$ cat src/rtl/mem_access_controller.sv
// Memory-stage access controller for an LC-3b pipeline.
// Sequences one or two data-memory accesses per memory instruction
// (two for LDI/STI), stalls the pipeline while an access is outstanding,
// and squashes the completing instruction when it was flushed mid-access.
module mem_access_controller (
  input  logic        clk,
  input  logic        reset,
  input  logic [3:0]  opcode_mem,
  input  logic        valid_mem,
  input  logic        flush_mem,
  input  logic        d_mem_resp,
  input  logic [15:0] d_mem_rdata,
  input  logic        load_regfile_wb,
  input  logic [2:0]  dest_wb,
  output logic        d_mem_read,
  output logic        d_mem_write,
  output logic        indirectmux_sel,
  output logic [15:0] indirect_addr,
  output logic        save_load_regfile,
  output logic [2:0]  save_dest,
  output logic        stall_pipeline,
  output logic        kill_wb,
  output logic [15:0] stall_count
);

  localparam logic [3:0] OP_LDB = 4'b0010;
  localparam logic [3:0] OP_LDR = 4'b0110;
  localparam logic [3:0] OP_LDI = 4'b1010;
  localparam logic [3:0] OP_STB = 4'b0011;
  localparam logic [3:0] OP_STR = 4'b0111;
  localparam logic [3:0] OP_STI = 4'b1011;

  typedef enum logic [1:0] {
    IDLE   = 2'b00,
    FIRST  = 2'b01,
    SECOND = 2'b10
  } state_e;

  state_e      state_q, state_d;
  logic        kill_q, kill_d;
  logic [15:0] indirect_addr_q, indirect_addr_d;
  logic        save_load_regfile_q, save_load_regfile_d;
  logic [2:0]  save_dest_q, save_dest_d;
  logic [15:0] stall_count_q, stall_count_d;

  logic is_load, is_store, is_ind, is_mem;
  logic kill_eff;
  logic rd_c, wr_c, sel_c, stall_c, kill_wb_c;

  // Opcode decode of the instruction sitting in MEM.
  always_comb begin
    is_load  = (opcode_mem == OP_LDB) || (opcode_mem == OP_LDR) || (opcode_mem == OP_LDI);
    is_store = (opcode_mem == OP_STB) || (opcode_mem == OP_STR) || (opcode_mem == OP_STI);
    is_ind   = (opcode_mem == OP_LDI) || (opcode_mem == OP_STI);
    is_mem   = is_load || is_store;
    // A flush arriving on the completing cycle itself must still squash.
    kill_eff = kill_q || flush_mem;
  end

  // Next-state, capture and request/stall generation.
  always_comb begin
    state_d             = state_q;
    kill_d              = kill_q;
    indirect_addr_d     = indirect_addr_q;
    save_load_regfile_d = save_load_regfile_q;
    save_dest_d         = save_dest_q;
    rd_c                = 1'b0;
    wr_c                = 1'b0;
    sel_c               = 1'b0;
    stall_c             = 1'b0;
    kill_wb_c           = 1'b0;
    unique case (state_q)
      IDLE: begin
        if (valid_mem && is_mem && !flush_mem) begin
          stall_c = 1'b1;
          state_d = FIRST;
          kill_d  = 1'b0;
        end
      end
      FIRST: begin
        // The first LDI/STI access fetches the pointer, so it is a read.
        rd_c    = is_load || is_ind;
        wr_c    = is_store && !is_ind;
        stall_c = 1'b1;
        kill_d  = kill_eff;
        if (d_mem_resp) begin
          if (is_ind && !kill_eff) begin
            state_d             = SECOND;
            indirect_addr_d     = d_mem_rdata;
            save_load_regfile_d = load_regfile_wb;
            save_dest_d         = dest_wb;
          end else begin
            state_d   = IDLE;
            stall_c   = 1'b0;
            kill_wb_c = kill_eff;
            kill_d    = 1'b0;
          end
        end
      end
      SECOND: begin
        sel_c   = 1'b1;
        rd_c    = (opcode_mem == OP_LDI);
        wr_c    = (opcode_mem == OP_STI);
        stall_c = 1'b1;
        kill_d  = kill_eff;
        if (d_mem_resp) begin
          state_d   = IDLE;
          stall_c   = 1'b0;
          kill_wb_c = kill_eff;
          kill_d    = 1'b0;
        end
      end
      default: begin
        state_d = IDLE;
        kill_d  = 1'b0;
      end
    endcase
  end

  // Saturating stall-cycle counter.
  always_comb begin
    stall_count_d = stall_count_q;
    if (stall_c && (stall_count_q != 16'hFFFF)) begin
      stall_count_d = stall_count_q + 16'd1;
    end
  end

  // State and capture registers; reset clears everything immediately.
  always_ff @(posedge clk or posedge reset) begin
    if (reset) begin
      state_q             <= IDLE;
      kill_q              <= 1'b0;
      indirect_addr_q     <= 16'h0000;
      save_load_regfile_q <= 1'b0;
      save_dest_q         <= 3'b000;
      stall_count_q       <= 16'h0000;
    end else begin
      state_q             <= state_d;
      kill_q              <= kill_d;
      indirect_addr_q     <= indirect_addr_d;
      save_load_regfile_q <= save_load_regfile_d;
      save_dest_q         <= save_dest_d;
      stall_count_q       <= stall_count_d;
    end
  end

  // Control outputs are forced low while reset is held, since the IDLE
  // start condition would otherwise raise stall_pipeline.
  assign d_mem_read        = rd_c && !reset;
  assign d_mem_write       = wr_c && !reset;
  assign indirectmux_sel   = sel_c && !reset;
  assign stall_pipeline    = stall_c && !reset;
  assign kill_wb           = kill_wb_c && !reset;
  assign indirect_addr     = indirect_addr_q;
  assign save_load_regfile = save_load_regfile_q;
  assign save_dest         = save_dest_q;
  assign stall_count       = stall_count_q;

endmodule

$ cat config.mk
export PLATFORM = ihp-sg13g2
export DESIGN_NAME = mem_access_controller
export DESIGN_NICKNAME = d
export VERILOG_FILES = /design/src/rtl/mem_access_controller.sv
export SDC_FILE = /design/constraint.sdc
export NUM_CORES = 1
export LEC_CHECK = 0
export BUFFER_PORTS_ARGS = -buffer_cell sg13g2_buf_2
export CELL_PAD_IN_SITES_DETAIL_PLACEMENT = 0
export CELL_PAD_IN_SITES_GLOBAL_PLACEMENT = 1
export CORE_MARGIN = 20
export CORE_UTILIZATION = 36
export CTS_CLUSTER_DIAMETER = 120
export DETAILED_ROUTE_END_ITERATION = 10
export PLACE_DENSITY = 0.82
export SYNTH_ARGS = -nofsm -noshare
export SYNTH_HDL_FRONTEND = slang
export SYNTH_SLANG_ARGS = --single-unit
export TNS_END_PERCENT = 100
$ cat constraint.sdc
create_clock -name clk -period 1.7 [get_ports clk]
set_input_delay 0.085 -clock clk [delete_from_list [all_inputs] [get_ports clk]]
set_output_delay 0.085 -clock clk [all_outputs]
set_load 0.01 [all_outputs]
==> metrics.csv, run 1 <==
metric,value,unit
finalNetCount,270,
n_fill_cell,506,
die_width,134.7,um
holdWs,45.32,ps
drv_slew,0,
cts_resized,0,
core_area,8535,sq um
r2r_end,stall_count[14],
drt_drc_violations_left,0,
nWellTaps,0,
first_pass_iters,4,
grt_overflow,0,
cts_sinks,39,
dieArea,18130,sq um
cts_buffers,9,
clk_latency,220,ps
r2r_start,stall_count[2],
period_needed,1365,ps
p_per_area,516.7,nW/um^2
die_y,134.7,um
worstPathRequired,1800,ps
routed_wl,6374,um
seqCellArea,1911,sq um
syn_area,3226,sq um
crit_fanout,8,
rsz0062_at_grt,no,
maxCapViolCount,0,
critPathCaptureType,flip-flop,
dp_hpwl,5244,um
cts.path.max_buffers,2,
first_global_vias,1537,
wl_per_cell,26.56,um
place_congestion,0.4796,
via_per_inst,5.654,
r2r_cells,6,
cts-root-buf,buf_4,
detailedRoute.firstIterationViolations,56,
drive_above_1_share,0.3417,
syn_area_per_cell,21.08,sq um
tightest_slew,227.7,ps
postSynthCellCount,153,
core.rowCount,24,
setup_tns,0,ps
ioPinCount,70,
yosysWarnings,1,
syn2layout_area_growth,25.37,%
setup_viol_count_final,0,
cts_tree,built,
power,0.002090,W
hold_depth,2,
critPathLaunchType,flip-flop,
hold_viol_final,0,
port_buffers,69,
drv_fanout,0,
ir_drop,4.090,mV
htreeDepth,3,
vias,1357,
fin_cells,240,
antenna_found_initial,0,
path_clk_slew,40,ps
hp-class,primary input to flip-flop,
status,"finished, final reports clean",
arrival,1470,ps
reg2reg_slack,340,ps
syn-num-nets,182,
critPathKind,flip-flop to flip-flop,
dp_cells,230,
start_util,0.3780,
min_from,d_mem_resp,
whs_endpoint,state_q[1],
relSlewSlack,0.9092,
grt_use_total,0.05014,
grt_pass1_wl,9770,um
multi_input_area,1223,sq um
postCtsHoldBufs,0,
antenna_cells,0,
cts_setup_buffers,0,
ys_seq_area_frac,0.5922,
fin_skew,3.537,ps
ys_types,28,
leakagePower,300.9,nW
synth_seq_cells,39,
final_antenna_net_count,0,
grt_start_max_net_pins,9,
min_period_over_period,0.8028,
fmax,732.7,MHz
Yosys cell counts (all sizes together):
library cell / number / share of area
or2: 6 / 0.017
nor2: 6 / 0.013
xnor2: 10 / 0.045
nor3: 9 / 0.028
nand2b: 4 / 0.011
xor2: 3 / 0.013
buf: 5 / 0.012
a21oi: 1 / 0.0028
nor2b: 1 / 0.0028
nand4: 6 / 0.020
nand3: 3 / 0.0084
and4: 3 / 0.013
inv: 10 / 0.017
nor4: 4 / 0.017
a22oi: 1 / 0.0034
mux2: 22 / 0.12
nand2: 5 / 0.012
o21ai: 6 / 0.017
and3: 1 / 0.0039
nand3b: 1 / 0.0039
a21o: 2 / 0.0079
and2: 5 / 0.014
dfrbpq: 39 / 0.59
cell type report:
class	count	share of cell area
multi-input cells	99	0.3024
flip-flops and latches	39	0.4724
clock buffers	9	0.03230
inverters	10	0.01346
clock inverters	1	0.001346
repair buffers	82	0.1781
power by group:
group          total (W)  switching [W]  internal (W)
clock           0.000385       0.000189      0.000195
combinational   0.000258       0.000117      0.000141
sequential       0.00145      0.0000592       0.00139
routing by layer:
layer,global-route usage,wire [um],vias to the layer above
Metal5,0,0,-
Metal4,0,35,0
Metal3,0.09066,3352,5
Metal2,0.1121,2986,618
Metal1,-,-,734
critical path, cell delays in order, from the launching register on:
cell	delay (ps)
dfrbpq_1	220
and4_1	210
and4_1	200
nand4_1	140
buf_1	180
nor4_2	120
mux2_1	180
per-stage QoR:
stage / cell area (sq um) / util / worst slack [ps]
2_1_floorplan: 3226 / - / 462.8
3_3_place_gp: 3908 / 0.4579 / 381.6
3_5_place_dp: 3908 / 0.4579 / 336.7
4_1_cts: 4044 / 0.4739 / 329.8
5_1_grt: 4044 / 0.4739 / 211.7
6_report: 4044 / 0.4739 / 335.2
worst max-delay path by stage:
| stage | start | endpoint | slack, ps | cells past startpoint |
|---|---|---|---|---|
| CTS | stall_count[2] | stall_count[13] | 330 | 6 |
| finish | stall_count[2] | stall_count[14] | 340 | 6 |
| detailed placement | stall_count[0] | stall_count[14] | 340 | 6 |
| global route | stall_count[2] | stall_count[13] | 210 | 6 |
| global placement | stall_count[2] | stall_count[14] | 380 | 6 |
| floorplan | stall_count[2] | stall_count[14] | 460 | 6 |
layout by cell type (no fill, tap or decap), drive strengths merged, types with 2 or more instances in the layout:
cell    count
nand2b      4
buf        91
nor2        6
nor3        9
inv        11
and2        5
mux2       22
xnor2      10
a21o        2
nand4       6
and4        3
xor2        3
nor4        4
nand2       5
nand3       3
or2         6
o21ai       6
dfrbpq     39
state kept, by name, indices dropped and copies added, names as in the netlist:
register           cells
save_dest              3
kill_q                 1
state_q                2
indirect_addr         16
stall_count           16
save_load_regfile      1
cells by family after synthesis:
family | synth area share
buffers and inverters | 0.02868
XOR/XNOR | 0.05849
flip-flops | 0.5922
multiplexers | 0.1237
AO/OA/AOI/OAI | 0.03092
AND/OR/NAND/NOR | 0.1659
Power figures use the tool's default switching activity.
==> inputs of run 2 (changes only) <==
- PLACE_DENSITY: 0.82 -> 0.85
- clock period: 1.7 -> 1.14 ns (I/O delays scaled with it)
==> run 2 against run 1 <==
Net effect: the flow now finishes with violations (negative setup slack); register-to-register slack lost 370 ps; sequential share of layout area fell by 4.1 points; sequential power rose by 47%; global-route usage is 0.23 points higher; clock-buffer cell count grew 6; first-iteration DRC count shrank 5.4%; die area is the same; final cell count up 15%; fmax rose by 16%; wire length grew 6.5%; clock skew grew 1.2 ps; core utilization increased by 4.8 points.
==> metrics.csv, run 2 (synthesis gave the netlist of run 1 again) <==
metric,value,unit,change
final_common_cell,buf_2,,
hold_depth,2,,unchanged
final_antenna_net_count,0,,unchanged
antenna_cells,0,,unchanged
nWellTaps,0,,unchanged
core.rowCount,24,,unchanged
cpMostUsedCell,and4_1,,
place_area,4128,sq um,+5.6%
dp_worst_setup_slack,-25.82,ps,-362.5 ps
rsz0062_at_grt,yes,,
start_util,0.3780,,unchanged
port_buffers,69,,unchanged
ir_drop,6.786,mV,+66%
first_global_vias,1596,,+3.8%
r2r_end,stall_count[8],,
r2r_cells,7,,+1
drt_drc_violations_left,0,,unchanged
hold_viol_final,0,,unchanged
wl_per_cell,24.68,um,-7.1%
status,"finished, violations left",,
min_from,d_mem_resp,,
first_pass_iters,4,,unchanged
place_congestion,0.5337,,+11%
drv_slew,0,,unchanged
max_stage_delay,190,ps,-30 ps
critPathCaptureType,flip-flop,,
grt_pass1_wl,10440,um,+6.9%
fin_ws,-32.96,ps,-368.2 ps
crit_fanout,8,,unchanged
grt_overflow,0,,unchanged
grt_start_max_net_pins,9,,unchanged
routed_wl,6787,um,+6.5%
violations,negative setup slack,,
worstPathRequired,1240,ps,-560 ps
crit_slowest_cell,dfrbpq_2,,
die_y,134.7,um,unchanged
finalNetCount,299,,+11%
path_clk_slew,40,ps,about the same
relSlewSlack,0.9208,,+0.01160
detailedRoute.firstIterationViolations,53,,-5.4%
core_area,8535,sq um,unchanged
vias,1452,,+7.0%
final_cell_mix,"buf_2 (74), buf_1 (37), dfrbpq_1 (31)",,
drv_fanout,0,,unchanged
drive_above_1_share,0.3964,,+0.05470
holdWs,12.33,ps,-32.99 ps
cts_buffers,9,,unchanged
finalInstanceArea,4458,sq um,+10%
hp-class,primary input to flip-flop,,
cts_sinks,39,,unchanged
use_metal4,0,,unchanged
leakagePower,276.7,nW,-8.1%
htreeDepth,3,,unchanged
fin_cells,275,,+15%
clk_latency,220,ps,about the same
min_period_over_period,1.029,,+0.2261
setup_viol_count_final,5,,+5
grt_busiest_layer,Metal2,,
grt_use_metal3,0.08352,,-0.007141
die_width,134.7,um,unchanged
ioPinCount,70,,unchanged
arrival,1270,ps,-200 ps
dieArea,18130,sq um,unchanged
cts_tree,built,,
r2r_start,stall_count[3],,
via_per_inst,5.280,,-6.6%
syn2layout_area_growth,38.19,%,
critPathKind,flip-flop to flip-flop,,
p_per_area,738.9,nW/um^2,+43%
period_needed,1173,ps,-191.8 ps
maxCapViolCount,0,,unchanged
reg2reg_slack,-30,ps,-370 ps
cts-root-buf,buf_4,,
whs_endpoint,kill_q,,
critPathLaunchType,flip-flop,,
grt_use_total,0.05242,,+0.002277
dp_hpwl,5325,um,+1.6%
tightest_slew,198.6,ps,-29.08 ps
use_metal2,0.1322,,+0.02009
path_cells,"and4_1, and4_1, nand4_1, buf_4, buf_2, nor3_2, xor2_1",,
antenna_found_initial,0,,unchanged
cts.path.max_buffers,2,,unchanged
fin_skew,4.740,ps,+1.203 ps
dp_cells,250,,+8.7%
fmax,852.5,MHz,+16%
## run 2: cell types whose count changed in the layout (fill, tap and decap cells not counted), sizes merged
| cell | change |
|---|---|
| buf | +34 |
| dlygate4sd3 | +1 |
## run 2: how the worst max path moves through the flow
stage | from | end | slack (ps)
final | stall_count[3] | stall_count[8] | -30
after global routing | stall_count[3] | stall_count[8] | -110
after CTS | stall_count[3] | stall_count[8] | -10
after detailed placement | stall_count[3] | stall_count[8] | -30
after global placement | stall_count[3] | stall_count[14] | -20
after floorplan | stall_count[0] | stall_count[14] | -50
## run 2: worst max-delay path: cells and delay by family, from the launching register on
family / cells / cell delay (ps)
simple gates: 4 / 520
buf+inv: 2 / 220
flops: 1 / 190
xor+xnor: 1 / 110
## run 2: per-layer routing
layer | wire length (um) | up-vias
Metal1 | - | 807
Metal2 | 3679 | 641
Metal3 | 3087 | 4
Metal4 | 21 | 0
Metal5 | 0 | -
## run 2: per-stage QoR
stage,total power (W),util,TNS [ps]
final,0.003294,0.5223,-93.35
after global routing,0.003425,0.5223,-849.4
after CTS,0.003306,0.5123,-39.52
after detailed placement,0.002640,0.4836,-83.29
after global placement,0.002631,0.4836,-25.49
after floorplan,0.002366,-,-49.42
## run 2: cell type report
| type | instances | area, sq um |
|---|---|---|
| multi-input cells | 99 | 1277 |
| fillers | 504 | 4077 |
| repair buffers | 111 | 1022 |
| inverters | 10 | 54.43 |
| clock inverters | 1 | 5.443 |
| clock buffers | 15 | 174.2 |
| flip-flops and latches | 39 | 1925 |
## run 2: where the power goes
| group | internal, W | switching [W] | total [W] |
|---|---|---|---|
| clock network | 0.000351 | 0.000318 | 0.000669 |
| logic | 0.000264 | 0.000225 | 0.000490 |
| registers | 0.00208 | 0.0000531 | 0.00213 |
## run 2: timing repair
item                                    in CTS  in global routing
setup buffers                                5                  3
pin swaps                                    2                  2
hold buffers                                 0                  1
endpoints found under the hold margin        0                  1
gates resized for setup                      5                  9
endpoints found under the setup margin       9                 32
==> inputs of run 3 (changes only) <==
- ABC_AREA: default -> 1
- PLACE_DENSITY: 0.85 -> 0.82
- clock period: 1.14 -> 1.2 ns (I/O delays scaled with it)
==> run 3 against run 2 <==
Net effect: the flow still finishes with violations (negative setup slack); clock-buffer cell count unchanged; global-route usage is 0.39 points higher; final cell count up 19%.
==> metrics.csv, run 3 <==
metric,value,unit,change
dp_worst_setup_slack,-314.1,ps,-288.3 ps
grt_start_max_net_pins,9,,unchanged
grt_pass1_wl,11830,um,+13%
grt_overflow,0,,unchanged
clkPwrFrac,0.146,,-0.057
use_metal4,0,,unchanged
reg2reg_slack,-300,ps,-270 ps
drv_fanout,0,,unchanged
yosysWarnings,1,,unchanged
path_cells,"nand2_2, nor3_2, nand4_1, nor3_2, nand4_1, buf_1, nor2_2, nand3_1, nand2_2, buf_2, nand3_1, nand2_1",,
cts-root-buf,buf_4,,
r2r_start,stall_count[1],,
drive_above_1_share,0.3528,,-0.04360
antenna_found_initial,0,,unchanged
via_per_inst,5.334,,+1.0%
syn_area_per_cell,18.13,sq um,-14%
status,"finished, violations left",,
ys_types,20,,-29%
r2r_cells,12,,+5
port_buffers,69,,unchanged
cts_sinks,39,,unchanged
core_area,9163,sq um,+7.4%
nWellTaps,0,,unchanged
ir_drop,5.195,mV,-23%
crit_fanout,5,,-3
final_cell_mix,"buf_2 (77), buf_1 (50), nand3_1 (35), dfrbpq_1 (35), mux2_1 (20)",,
grt_use_metal3,0.08188,,-0.001638
leakagePower,298.5,nW,+7.9%
cts_buffers,9,,unchanged
hold_depth,2,,unchanged
violations,negative setup slack,,
hp-class,primary input to flip-flop,,
finish.utilization,0.5162,,-0.006083
start_util,0.3721,,-0.005897
switchingPower,0.001061,W,+78%
ys_seq_area_frac,0.5604,,-0.03184
fin_cells,326,,+19%
core.rowCount,25,,+4.2%
detailedRoute.firstIterationViolations,121,,+130%
first_global_vias,1797,,+13%
place_area,4391,sq um,+6.4%
fmax,666.2,MHz,-22%
syn-num-nets,217,,+19%
path_clk_slew,40,ps,about the same
max_stage_delay,190,ps,about the same
hold_viol_final,0,,unchanged
min_from,d_mem_resp,,
drv_slew,0,,unchanged
relSlewSlack,0.9061,,-0.01474
holdWs,12.52,ps,+0.1803 ps
antenna_cells,0,,unchanged
final_antenna_net_count,0,,unchanged
critPathLaunchType,flip-flop,,
power.share.sequential,0.560,,-0.088
syn_area,3409,sq um,+5.7%
synth_seq_cells,39,,unchanged
whs_endpoint,state_q[0],,
fin_ws,-301.0,ps,-268.1 ps
cts.path.max_buffers,2,,unchanged
finalInstanceArea,4730,sq um,+6.1%
setup_viol_count_final,16,,+11
htreeDepth,3,,unchanged
r2r_end,stall_count[11],,
cp_num_buf_inv,2,,unchanged
fin_skew,4.117,ps,-0.6231 ps
wl_per_cell,23.79,um,-3.6%
p_int,0.003304,W,+22%
first_pass_iters,4,,unchanged
synth_most_common_cell,dfrbpq_1,,
finalNetCount,350,,+17%
synth_top_area_frac,0.5604,,-0.03184
p_comb_frac,0.294,,+0.145
critPathKind,flip-flop to flip-flop,,
ioPinCount,70,,unchanged
drt_drc_violations_left,0,,unchanged
synth_area_leaders,"dfrbpq_1 (56%), mux2_1 (11%), nand3_1 (9.3%)",,
cts_tree,built,,
p_per_area,922.7,nW/um^2,+25%
tightest_slew,235.5,ps,+36.95 ps
dp_hpwl,6049,um,+14%
worstPathRequired,1310,ps,+70 ps
synthFlopType,dfrbpq_1,,
routed_wl,7757,um,+14%
dp_cells,297,,+19%
cp_top_family,simple AND/OR/NAND/NOR gates,,
die_width,137.3,um,+2.0%
place_congestion,0.5408,,+1.3%
final_common_cell,buf_2,,
dieArea,18860,sq um,+4.0%
arrival,1610,ps,+340 ps
grt_busiest_layer,Metal2,,
period_needed,1501,ps,+328.1 ps
yosys-top-cells-count,"dfrbpq_1 (39), nand3_1 (35), nand2_1 (21)",,
critPathCaptureType,flip-flop,,
yosys.area.top_type,dfrbpq_1,,
clk_latency,220,ps,about the same
vias,1739,,+20%
use_metal2,0.1527,,+0.02054
crit_slowest_cell,dfrbpq_2,,
min_period_over_period,1.251,,+0.2219
switching_share,0.2430,,+0.06188
postSynthCellCount,188,,+23%
grt_use_total,0.05636,,+0.003942
syn2layout_area_growth,38.74,%,
maxCapViolCount,0,,unchanged
die_y,137.3,um,+2.0%
rsz0062_at_grt,yes,,
## run 3: worst register-to-register path, stage delays in order (launching register included)
cell and delay (ps):
dfrbpq_2 190, nand2_2 60, nor3_2 80, nand4_1 170
nor3_2 130, nand4_1 150, buf_1 130, nor2_2 70
nand3_1 90, nand2_2 60, buf_2 110, nand3_1 80
nand2_1 50
## run 3: repair_timing
action / in CTS / in global routing
gates resized for setup: 5 / 13
hold buffers: 0 / 1
setup buffers: 9 / 4
setup endpoints to repair: 16 / 35
pin swaps: 9 / 8
endpoints found under the hold margin: 0 / 1
## run 3: logic make-up after synthesis
| logic type | Yosys count | share of synthesized area |
|---|---|---|
| flops | 39 | 0.5604 |
| mux | 20 | 0.1064 |
| buf+inv | 21 | 0.03991 |
| xor+xnor | 8 | 0.03406 |
| simple gates | 88 | 0.2272 |
| compound gates | 12 | 0.03193 |
## run 3: how the worst max path moves through the flow
stage | slack (ps) | startpoint | end | depth (start not counted)
CTS | -260 | stall_count[1] | stall_count[11] | 12
global route | -470 | stall_count[1] | stall_count[2] | 12
detailed placement | -310 | stall_count[2] | stall_count[11] | 11
finish | -300 | stall_count[1] | stall_count[11] | 12
global placement | -190 | stall_count[2] | stall_count[7] | 11
floorplan | -450 | stall_count[0] | stall_count[0] | 10
## run 3: cell type report
cell class | count | area (sq um)
Inverter | 15 | 87.09
Sequential cell | 39 | 1918
Fill cell | 561 | 4433
Timing Repair Buffer | 128 | 1139
Clock inverter | 1 | 5.443
Clock buffer | 15 | 174.2
Multi-Input combinational cell | 128 | 1406
## run 3: power by group through the flow
stage | clock, W | combinational, W | sequential [W]
floorplan | 0 | 0.000495 | 0.00254
finish | 0.000638 | 0.00128 | 0.00244
detailed placement | 0 | 0.00121 | 0.00246
global placement | 0 | 0.00119 | 0.00245
CTS | 0.000657 | 0.00125 | 0.00244
global route | 0.000704 | 0.00142 | 0.00247
## run 3: metrics by stage
stage,setup TNS [ps],total power [W]
after global routing,-6940,0.004596
after global placement,-2546,0.003644
final,-4469,0.004364
after floorplan,-6235,0.003034
after CTS,-3663,0.004348
after detailed placement,-4370,0.003675
## run 3: layer usage
| metal | up-vias | wire length [um] |
|---|---|---|
| Metal4 | 0 | 94 |
| Metal3 | 26 | 3147 |
| Metal5 | - | 0 |
| Metal1 | 945 | - |
| Metal2 | 768 | 4516 |
